`config.mk`:
```
export PLATFORM = asap7
export DESIGN_NAME = sm1153_adc_sensor_scan
export DESIGN_NICKNAME = d
export VERILOG_FILES = /design/src/rtl/sm1153_adc_sensor_scan.sv
export SDC_FILE = /design/constraint.sdc
export NUM_CORES = 1
export LEC_CHECK = 0
export BUFFER_PORTS_ARGS = -buffer_cell BUFx2_ASAP7_75t_R
export CAP_MARGIN = 20
export CORE_ASPECT_RATIO = 0.75
export CORE_MARGIN = 1.5
export CORE_UTILIZATION = 64
export CORNER = WC
export DETAILED_ROUTE_END_ITERATION = 10
export GPL_ROUTABILITY_DRIVEN = 0
export PLACE_DENSITY = 0.84
export SLEW_MARGIN = 25
export SYNTH_ARGS = -nofsm -noshare
export SYNTH_HDL_FRONTEND = slang
export SYNTH_SLANG_ARGS = --single-unit
```
`constraint.sdc`:
```
# times in ps, capacitances in fF
create_clock -name clk_50 -period 820 [get_ports clk_50]
set_input_delay 246 -clock clk_50 [delete_from_list [all_inputs] [get_ports clk_50]]
set_output_delay 246 -clock clk_50 [all_outputs]
set_load 5 [all_outputs]
```
`src/rtl/sm1153_adc_sensor_scan.sv`:
```
`default_nettype none
// ============================================================================
// Module   : sm1153_adc_sensor_scan
// Purpose  : ADC128S022 SPI master that round-robins three line-sensor
//            channels and publishes all three results together once per scan.
// Revision : 1.0  initial release
// ============================================================================

module sm1153_adc_sensor_scan #(
  parameter int         CLK_DIV_HALF   = 10,
  parameter int         CS_HIGH_CYCLES = 20,
  parameter logic [2:0] CH_SLOT0       = 3'd3,
  parameter logic [2:0] CH_SLOT1       = 3'd4,
  parameter logic [2:0] CH_SLOT2       = 3'd5
) (
  input  logic        clk_50,
  input  logic        reset,
  output logic        adc_cs_n,
  output logic        adc_sck,
  output logic        adc_din,
  input  logic        adc_dout,
  output logic [11:0] input1,
  output logic [11:0] input2,
  output logic [11:0] input3,
  output logic        sample_valid
);

  localparam int CNT_MAX = (CLK_DIV_HALF > CS_HIGH_CYCLES) ? CLK_DIV_HALF : CS_HIGH_CYCLES;
  localparam int CNT_W   = $clog2(CNT_MAX + 1);

  localparam logic [CNT_W-1:0] GAP_LAST   = CNT_W'(CS_HIGH_CYCLES - 1);
  localparam logic [CNT_W-1:0] HALF_LAST  = CNT_W'(CLK_DIV_HALF - 1);
  localparam logic [3:0]       LAST_BIT   = 4'd15;
  localparam logic [3:0]       FIRST_DATA = 4'd4;

  typedef enum logic [0:0] {
    GAP   = 1'b0,
    FRAME = 1'b1
  } state_t;

  state_t           state, state_nx;
  logic [CNT_W-1:0] cnt, cnt_nx;
  logic [3:0]       bit_idx, bit_idx_nx;
  logic             cs_n_nx, sck_nx, din_nx;
  logic [11:0]      rx_shift, rx_shift_nx;
  logic [11:0]      shadow0, shadow0_nx;
  logic [11:0]      shadow1, shadow1_nx;
  logic [11:0]      input1_nx, input2_nx, input3_nx;
  logic             valid_nx;
  logic [1:0]       slot, slot_nx;
  logic             priming, priming_nx;
  logic [2:0]       tx_addr;

  // Control word: ADD2..ADD0 occupy bit positions 2..4, everything else is 0.
  function automatic logic din_bit(input logic [3:0] idx, input logic [2:0] addr);
    case (idx)
      4'd2:    din_bit = addr[2];
      4'd3:    din_bit = addr[1];
      4'd4:    din_bit = addr[0];
      default: din_bit = 1'b0;
    endcase
  endfunction

  // The ADC converts the address of the previous frame, so each frame requests
  // the channel of the slot after the one whose data it is receiving.
  assign tx_addr = priming     ? CH_SLOT0 :
                   (slot == 2'd0) ? CH_SLOT1 :
                   (slot == 2'd1) ? CH_SLOT2 : CH_SLOT0;

  always_comb begin
    state_nx    = state;
    cnt_nx      = cnt;
    bit_idx_nx  = bit_idx;
    cs_n_nx     = adc_cs_n;
    sck_nx      = adc_sck;
    din_nx      = adc_din;
    rx_shift_nx = rx_shift;
    shadow0_nx  = shadow0;
    shadow1_nx  = shadow1;
    input1_nx   = input1;
    input2_nx   = input2;
    input3_nx   = input3;
    valid_nx    = 1'b0;
    slot_nx     = slot;
    priming_nx  = priming;

    case (state)
      GAP: begin
        if (cnt == GAP_LAST) begin
          state_nx   = FRAME;
          cnt_nx     = '0;
          bit_idx_nx = 4'd0;
          cs_n_nx    = 1'b0;
          sck_nx     = 1'b0;
          din_nx     = din_bit(4'd0, tx_addr);
        end else begin
          cnt_nx = cnt + CNT_W'(1);
        end
      end

      FRAME: begin
        if (cnt != HALF_LAST) begin
          cnt_nx = cnt + CNT_W'(1);
        end else begin
          cnt_nx = '0;
          if (!adc_sck) begin
            // Rising SCLK: capture DOUT, skipping the four leading bits.
            sck_nx = 1'b1;
            if (bit_idx >= FIRST_DATA) begin
              rx_shift_nx = {rx_shift[10:0], adc_dout};
            end
          end else if (bit_idx != LAST_BIT) begin
            sck_nx     = 1'b0;
            bit_idx_nx = bit_idx + 4'd1;
            din_nx     = din_bit(bit_idx + 4'd1, tx_addr);
          end else begin
            state_nx = GAP;
            cs_n_nx  = 1'b1;
            if (priming) begin
              priming_nx = 1'b0;
            end else begin
              case (slot)
                2'd0:    shadow0_nx = rx_shift;
                2'd1:    shadow1_nx = rx_shift;
                default: begin
                  input1_nx = shadow0;
                  input2_nx = shadow1;
                  input3_nx = rx_shift;
                  valid_nx  = 1'b1;
                end
              endcase
              slot_nx = (slot == 2'd2) ? 2'd0 : slot + 2'd1;
            end
          end
        end
      end

      default: begin
        state_nx = GAP;
        cnt_nx   = '0;
      end
    endcase
  end

  always_ff @(posedge clk_50) begin
    if (reset) begin
      state        <= GAP;
      cnt          <= '0;
      bit_idx      <= 4'd0;
      adc_cs_n     <= 1'b1;
      adc_sck      <= 1'b1;
      adc_din      <= 1'b0;
      rx_shift     <= 12'd0;
      shadow0      <= 12'd0;
      shadow1      <= 12'd0;
      input1       <= 12'd0;
      input2       <= 12'd0;
      input3       <= 12'd0;
      sample_valid <= 1'b0;
      slot         <= 2'd0;
      priming      <= 1'b1;
    end else begin
      state        <= state_nx;
      cnt          <= cnt_nx;
      bit_idx      <= bit_idx_nx;
      adc_cs_n     <= cs_n_nx;
      adc_sck      <= sck_nx;
      adc_din      <= din_nx;
      rx_shift     <= rx_shift_nx;
      shadow0      <= shadow0_nx;
      shadow1      <= shadow1_nx;
      input1       <= input1_nx;
      input2       <= input2_nx;
      input3       <= input3_nx;
      sample_valid <= valid_nx;
      slot         <= slot_nx;
      priming      <= priming_nx;
    end
  end

endmodule

`default_nettype wire

```
==> run summary, run 1 <==
Worst path max stage delay - 118 ps
status - finished, final reports clean
share of flip-flops with an asynchronous set or reset - 0%
power share of the clock group - 38.8%
Tmin final - 545 ps
Syn Area/Cell - 0.125 um^2
pre-CTS setup slack - 255 ps
via count - 3404
Placeable Area - 90.5 um^2
Sequential Power Share - 59.2%
most area-hungry cell type in the Yosys netlist - DFFHQNx1
total wire length - 849 um
DR DRC count - 0
P_int - 0.137 mW
final setup fails - 0
Area after DPL - 57.0 um^2
Leak - 834 nW
vias per cell - 6.67
CTS root buf - BUFx4
Util after Layout - 65.2%
CP most frequent cell - OR3x1
post-synthesis compound-gate area fraction - 18.2%
global-route wire length before repair - 1.41 mm
first-pass detailed-route iteration total - 4
Slew @ Worst Pin - 164 ps
Max Root-Sink Buffers - 2
Pwr Total - 0.172 mW
WL M2 - 399 um
fin area - 59.0 um^2
Clock Latency Late Sink - 92 ps
non-filler cells, final - 510
peak supply drop - 2620 uV
largest net degree at the start of global routing - 57
Most used DFF post-synth - DFFHQNx1
P per Cell Area - 2910 nW/um^2
Mapped Nets - 486
CP Class - flop to flop
largest family of logic cells by synthesized area - buffers and inverters
top cells by count, synth - 89 x DFFHQNx1, 87 x INVx1, 77 x NAND2x1, 71 x OA211x2, 65 x BUFx3
RSZ-0062 raised after global routing - no
drt wl/cell - 1.66 um
Post-Syn Instances - 483
Max Freq - 1.84 GHz
initial core utilization - 66.9%
synth-to-layout area growth - -2.50%
post-synthesis cell type count - 27
YS warnings - 1
CTS Buf Count - 9
Sum Neg Setup Slack - 0 ps
final setup margin - 275 ps
Worst path slowest cell - DFFHQNx1
Clock Skew - 6.21 ps
Simple-Gate Fraction of Synth Area - 16.7%
xor and xnor area share after synthesis - 0.795%
die height - 11.4 um
hold buffer count at CTS - 0
vias in the first global route - 3026
row cnt - 30
adder-cell area share of the yosys netlist - 0%
Slew HR - 48.8%
final hold vios - 0
diodes inserted - 0
Port Buf Inserts - 42
Area contributors post-synth - DFFHQNx1 43%, OA211x2 14%, NAND2x1 11%
WP data required - 891 ps
cell with the most instances after synthesis - DFFHQNx1
share of layout cells above drive strength 1 - 33.1%
PostCTS Resize Cnt - 0
top cell type's share of synthesized area - 42.9%
WHS - 102 ps
placed cells - 494
flop and latch count out of synthesis - 89
type of origin of the critical path - flop
Final period util - 66.5%
CP arrival - 616 ps
Final ANT Viol Nets - 0
CTS sink count - 89
M3 WL - 365 um
MaxCap Viol Count - 0
Final nets - 448
crit-path max FO - 31
Seq/Total Area, Yosys - 42.9%
IO Pins - 43
hpwl dp - 595 um
M4 WL - 66 um
Comb pwr share - 2.0%
Initial DRC Count - 183
total track usage - 6.62%
Hold Crit Class - flop to flop
switching share of total power - 19.8%
Worst Setup End Kind - flop
Die ar. - 163 um^2
global route overflow - 0
chip width - 14.2 um
worst-path cell chain - OR3x1, OR3x1, OR5x1, BUFx5, NAND2x1, OA211x2
NetSw - 0.0340 mW
clock slew at reported path FFs - 36 ps
Post-CTS Setup Bufs - 0
Cell Area, Synth - 60.5 um^2
Max Slew Vio Count - 0
CTS tree - built
H-Tree Depth - 3
## kinds of logic after synthesis
group / after synthesis
and+or+nand+nor: 111
AOI/OAI and AO/OA: 94
xor gates and xnor gates: 3
buffers and inverters: 186
DFF: 89
## registers in the layout, summed over array words and instances (netlist names)
register / flops
input1: 12
input2: 12
input3: 12
rx_shift: 12
shadow0: 12
shadow1: 12
cnt: 5
bit_idx: 4
slot: 2
adc_cs_n: 1
adc_din: 1
adc_sck: 1
priming: 1
sample_valid: 1
state: 1
## per-layer routing
layer | global-route usage [%] | vias to the layer above | part of all wire, %
M1 | - | 1402 | -
M6 | 0 | 0 | 0
M3 | 10.7 | 160 | 43
M5 | 1.69 | 0 | 2.1
M7 | 0 | - | 0
M4 | 3.02 | 28 | 7.8
M2 | 17.4 | 1814 | 47
## power groups by stage
stage	registers, mW	logic [mW]	clock network [mW]
2_1_floorplan	0.106	0.00386	0
3_3_place_gp	0.106	0.00343	0
3_5_place_dp	0.106	0.00346	0
4_1_cts	0.102	0.00346	0.0673
5_1_grt	0.102	0.00368	0.0704
6_report	0.102	0.00350	0.0666
## layout make-up
| cell class | count | area (um^2) |
|---|---|---|
| Clock buffer | 16 | 2.01 |
| Fill cell | 472 | 31.5 |
| Inverter | 87 | 3.82 |
| Multi-Input combinational cell | 208 | 21.6 |
| Sequential cell | 89 | 26.0 |
| Tap cell | 60 | 1.75 |
| Timing Repair Buffer | 50 | 3.86 |
## final timing paths
check	startpoint	endpoint	slack [ps]	cells after the start
worst max-delay path	bit_idx[0]	input1[4]	275	6
worst min-delay path	priming	priming	102	1
worst min register to register	priming	priming	102	1
worst max register to register	bit_idx[0]	input1[4]	275	6
## worst max-delay path: cells and delay by family, from the launching register on
| family | cells | cell delay [ps] |
|---|---|---|
| DFF | 1 | 118 |
| buffers and inverters | 1 | 83 |
| and+or+nand+nor | 4 | 275 |
| AOI/OAI and AO/OA | 1 | 42 |
## cell usage in the layout (no fill, tap or decap), drive strengths merged, types with 4 or more instances in the layout
master / Yosys / routed
BUF: 99 / 66
DFFHQN: 89 / 89
OR3: 6 / 6
OA211: 71 / 71
AOI21: 4 / 4
AND3: 4 / 4
INV: 87 / 87
NAND2: 77 / 77
NOR2: 5 / 5
AOI211: 4 / 4
OR4: 6 / 6
AO21: 8 / 8
(Power assumes the default switching activity.)
==> inputs of run 2 (changes only) <==
--- a/config.mk
+++ b/config.mk
@@ -9,11 +9,11 @@
 export CAP_MARGIN = 20
 export CORE_ASPECT_RATIO = 0.75
 export CORE_MARGIN = 1.5
-export CORE_UTILIZATION = 64
+export CORE_UTILIZATION = 59
 export CORNER = WC
 export DETAILED_ROUTE_END_ITERATION = 10
 export GPL_ROUTABILITY_DRIVEN = 0
-export PLACE_DENSITY = 0.84
+export PLACE_DENSITY = 0.78
 export SLEW_MARGIN = 25
 export SYNTH_ARGS = -nofsm -noshare
 export SYNTH_HDL_FRONTEND = slang
==> constraint.sdc (replaced) <==
# times in ps, capacitances in fF
create_clock -name clk_50 -period 520 [get_ports clk_50]
set_input_delay 156 -clock clk_50 [delete_from_list [all_inputs] [get_ports clk_50]]
set_output_delay 156 -clock clk_50 [all_outputs]
set_load 5 [all_outputs]
==> run 2 against run 1 <==
Effect of this change:
- routed wire length up 1.9%
- register-to-register slack worse by 240 ps
- combinational power increased by 85%
- highest routed layer unchanged
- sequential power is 57% higher
- largest power group unchanged
- via count decreased by 0.41%
- critical path depth did not move
- design area grew 0.17%
- power up 48%
- flip-flop and latch count unchanged
- clock-buffer cell count fell by 2
==> run summary, run 2 (synthesis results as in run 1) <==
Fillers - 538
diodes inserted - 0
pre-CTS setup slack - 49.7 ps
vias in the first global route - 3050
RSZ-0062 raised after global routing - no
total wire length - 865 um
initial core utilization - 60.1%
Worst path slowest cell - DFFHQNx1
global-route wire length before repair - 1.44 mm
worst-path cell chain - OR3x1, OR3x1, OR5x1, BUFx6f, NAND2x1, OA211x2
Final ANT Viol Nets - 0
WHS Path Cells - 1
worst r2r src - bit_idx[2]
Tmin final - 485 ps
type of origin of the critical path - flop
largest net degree at the start of global routing - 49
switching share of total power - 21.4%
PostCTS Resize Cnt - 0
Final nets - 454
CTS root buf - BUFx4
Reg2Reg Depth - 6
delay-heaviest family, CP - simple AND/OR/NAND/NOR gates
final hold vios - 0
Slew HR - 57.2%
Clock Skew - 6.70 ps
power share of the clock group - 34.6%
Area after DPL - 57.6 um^2
Max Slew Vio Count - 0
final setup margin - 35.3 ps
Max Root-Sink Buffers - 2
clock slew at reported path FFs - 36 ps
Sequential Power Share - 62.8%
crit-path max FO - 48
fin area - 59.1 um^2
Sum Neg Setup Slack - 0 ps
vias per cell - 6.52
CP arrival - 558 ps
die height - 11.8 um
Port Buf Inserts - 42
Worst Setup End Kind - flop
CP most frequent cell - OR3x1
status - finished, final reports clean
Pwr Total - 0.254 mW
Buf/Inv on CP - 1
row cnt - 32
Worst path max stage delay - 99 ps
M3 WL - 385 um
Final period util - 93.2%
global route overflow - 0
hpwl dp - 604 um
share of layout cells above drive strength 1 - 34.0%
DR DRC count - 0
hold endpoint - priming
Comb pwr share - 2.5%
hold wc startpoint - priming
CTS tree - built
Initial DRC Count - 132
R2R setup slack - 35 ps
total track usage - 6.41%
via count - 3390
final setup fails - 0
CP Class - flop to flop
Placeable Area - 101 um^2
Max Freq - 2.06 GHz
H-Tree Depth - 3
most frequent cells in the layout - 89 x DFFHQNx1, 86 x INVx1, 77 x NAND2x1
first-pass detailed-route iteration total - 4
Hold Crit Class - flop to flop
synth-to-layout area growth - -2.34%
CTS Buf Count - 9
IO Pins - 43
CTS sink count - 89
peak supply drop - 1590 uV
Leak - 831 nW
P_int - 0.199 mW
NetSw - 0.0544 mW
Die ar. - 173 um^2
Slew @ Worst Pin - 137 ps
chip width - 14.7 um
WP data required - 593 ps
P per Cell Area - 4300 nW/um^2
drt wl/cell - 1.66 um
WL M2 - 392 um
MaxCap Viol Count - 0
Clock Latency Late Sink - 94 ps
Post-CTS Setup Bufs - 0
hold buffer count at CTS - 0
worst r2r dst - input2[2]
most common library cell in the layout ignoring fill and taps - DFFHQNx1
M4 WL - 71 um
## run 2: worst max-delay path by stage
stage | to | slack [ps] | start | depth (start not counted)
floorplan | shadow0[10] | 39 | bit_idx[0] | 9
global placement | input2[9] | 55 | bit_idx[2] | 6
detailed placement | input3[3] | 50 | bit_idx[2] | 6
CTS | input3[4] | 46 | bit_idx[2] | 6
global route | input2[2] | 22 | bit_idx[2] | 6
finish | input2[2] | 35 | bit_idx[2] | 6
## run 2: area by class of cell
cell class              instances  area, um^2  area share (%)
flip-flops and latches         89        26.0            43.9
multi-input cells             208        21.6            36.6
repair buffers                 56        4.30            7.27
inverters                      87        3.82            6.46
well taps                      64        1.87            3.16
clock buffers                  14        1.41            2.39
clock inverters                 2       0.146           0.247
## run 2: routing by layer
metal / track usage, % / vias up / share of wire (%)
M7: 0 / - / 0
M6: 0 / 0 / 0
M5: 1.28 / 0 / 1.8
M4: 3.21 / 27 / 8.2
M3: 11.1 / 144 / 45
M2: 16.0 / 1805 / 45
M1: - / 1414 / -
## run 2: stage by stage
step / hold slack, ps / utilization (%) / std cells
after floorplan: 94.0 / - / 483
after global placement: 99.7 / 57.1 / 504
after detailed placement: 101 / 57.1 / 504
after CTS: 101 / 58.7 / 520
after global routing: 107 / 58.7 / 520
final: 102 / 58.7 / 520
## run 2: worst reg2reg max path, delay by kind of cell (launching register included)
kind,cells,stage delay (ps)
flops,1,99
buf+inv,1,54
compound gates,1,44
simple gates,4,270
## run 2: power by group through the flow
| stage | Combinational, mW | Sequential [mW] | Clock (mW) |
|---|---|---|---|
| 2_1_floorplan | 0.00564 | 0.166 | 0 |
| 3_3_place_gp | 0.00638 | 0.166 | 0 |
| 3_5_place_dp | 0.00646 | 0.166 | 0 |
| 4_1_cts | 0.00648 | 0.160 | 0.0887 |
| 5_1_grt | 0.00686 | 0.159 | 0.0937 |
| 6_report | 0.00646 | 0.160 | 0.0880 |
==> inputs of run 3 (changes only) <==
--- a/config.mk
+++ b/config.mk
@@ -8,7 +8,7 @@
 export BUFFER_PORTS_ARGS = -buffer_cell BUFx2_ASAP7_75t_R
 export CAP_MARGIN = 20
 export CORE_ASPECT_RATIO = 0.75
-export CORE_MARGIN = 1.5
+export CORE_MARGIN = 1
 export CORE_UTILIZATION = 59
 export CORNER = WC
 export DETAILED_ROUTE_END_ITERATION = 10
==> run 3 against run 2 <==
Effect of this change:
- critical path depth stayed put
- sequential share of layout area is 0.14 points lower
- combinational power is 2% lower
- non-clock buffer count is 1 lower
- via count is 1.5% higher
- critical path type unchanged
- largest cell class unchanged
==> run summary, run 3 (synthesis results as in run 1) <==
final setup margin - 26.1 ps
IO Pins - 43
placed cells - 503
RSZ-0062 raised after global routing - no
Final nets - 453
largest net degree at the start of global routing - 52
non-filler cells, final - 519
Util after Layout - 58.9%
status - finished, final reports clean
Tmin final - 494 ps
Post-CTS Setup Bufs - 0
chip width - 13.7 um
fin area - 59.3 um^2
WHS - 100 ps
via count - 3440
die height - 10.8 um
most common library cell in the layout ignoring fill and taps - DFFHQNx1
first-pass detailed-route iteration total - 4
CTS root buf - BUFx4
Slew @ Worst Pin - 150 ps
vias per cell - 6.63
hpwl dp - 595 um
Final period util - 95.0%
DR DRC count - 0
drt wl/cell - 1.66 um
Slew HR - 53.2%
Clock Latency Late Sink - 94 ps
global-route wire length before repair - 1.43 mm
Max Root-Sink Buffers - 2
CP Class - flop to flop
total wire length - 862 um
Final ANT Viol Nets - 0
Placeable Area - 101 um^2
Leak - 836 nW
Die ar. - 148 um^2
initial core utilization - 60.1%
crit-path max FO - 33
CTS sink count - 89
M4 GRT Util - 3.10%
WP data required - 593 ps
Pwr Total - 0.266 mW
routing usage on M3 - 13.1%
diodes inserted - 0
share of layout cells above drive strength 1 - 33.8%
P per Cell Area - 4480 nW/um^2
synth-to-layout area growth - -2.02%
H-Tree Depth - 3
vias in the first global route - 3076
Max Slew Vio Count - 0
Initial DRC Count - 129
Worst Setup End Kind - flop
type of origin of the critical path - flop
pre-CTS setup slack - 37.5 ps
Area after DPL - 57.4 um^2
final hold vios - 0
hold buffer count at CTS - 0
Hold Crit Class - flop to flop
global route overflow - 0
clock slew at reported path FFs - 39 ps
GRT busiest layer - M2
Clock Skew - 6.87 ps
Sum Neg Setup Slack - 0 ps
MaxCap Viol Count - 0
most frequent cells in the layout - 89 x DFFHQNx1, 86 x INVx1, 77 x NAND2x1
total track usage - 7.46%
Port Buf Inserts - 42
Fillers - 532
row cnt - 32
peak supply drop - 1380 uV
CP arrival - 566 ps
final setup fails - 0
CTS Buf Count - 9
PostCTS Resize Cnt - 0
CTS tree - built
Global Route M2 Usage - 18.5%
Max Freq - 2.02 GHz
run 3: cell types whose count changed in the layout (fill, tap and decap cells not counted):
cell | previous run | this run
INVx5 | 0 | 1
BUFx4f | 0 | 1
BUFx3 | 5 | 4
BUFx24 | 0 | 1
BUFx5 | 0 | 1
BUFx6f | 2 | 1
BUFx10 | 1 | 0
BUFx2 | 53 | 51
run 3: final timing paths:
kind	from	endpoint	slack, ps	cells past startpoint
max	bit_idx[2]	input2[6]	26	6
min reg2reg	priming	priming	100	1
max reg2reg	bit_idx[2]	input2[6]	26	6
min	priming	priming	100	1
run 3: cell type report:
type	instances	area, um^2	area share [%]
inverters	87	3.82	6.44
repair buffers	55	4.18	7.06
flip-flops and latches	89	26.0	43.8
well taps	64	1.87	3.15
multi-input cells	208	21.6	36.5
clock inverters	3	0.248	0.418
clock buffers	13	1.62	2.73
run 3: power breakdown:
group / leakage, nW / switching (mW) / total, mW / internal [mW]
Clock: 32.4 / 0.0528 / 0.100 / 0.0474
Combinational: 578 / 0.00386 / 0.00633 / 0.00189
Sequential: 226 / 0.000369 / 0.159 / 0.159
run 3: layer usage:
metal	part of all wire (%)	wire length, um
M3	43	373
M7	0	0
M4	8.5	73
M6	0	0
M2	46	393
M5	2.4	21
run 3: critical path, stage by stage (launching register included):
cell and delay (ps):
DFFHQNx1 101, OR3x1 61, OR3x1 64, OR5x1 83, BUFx3 73, NAND2x1 35
OA211x2 45
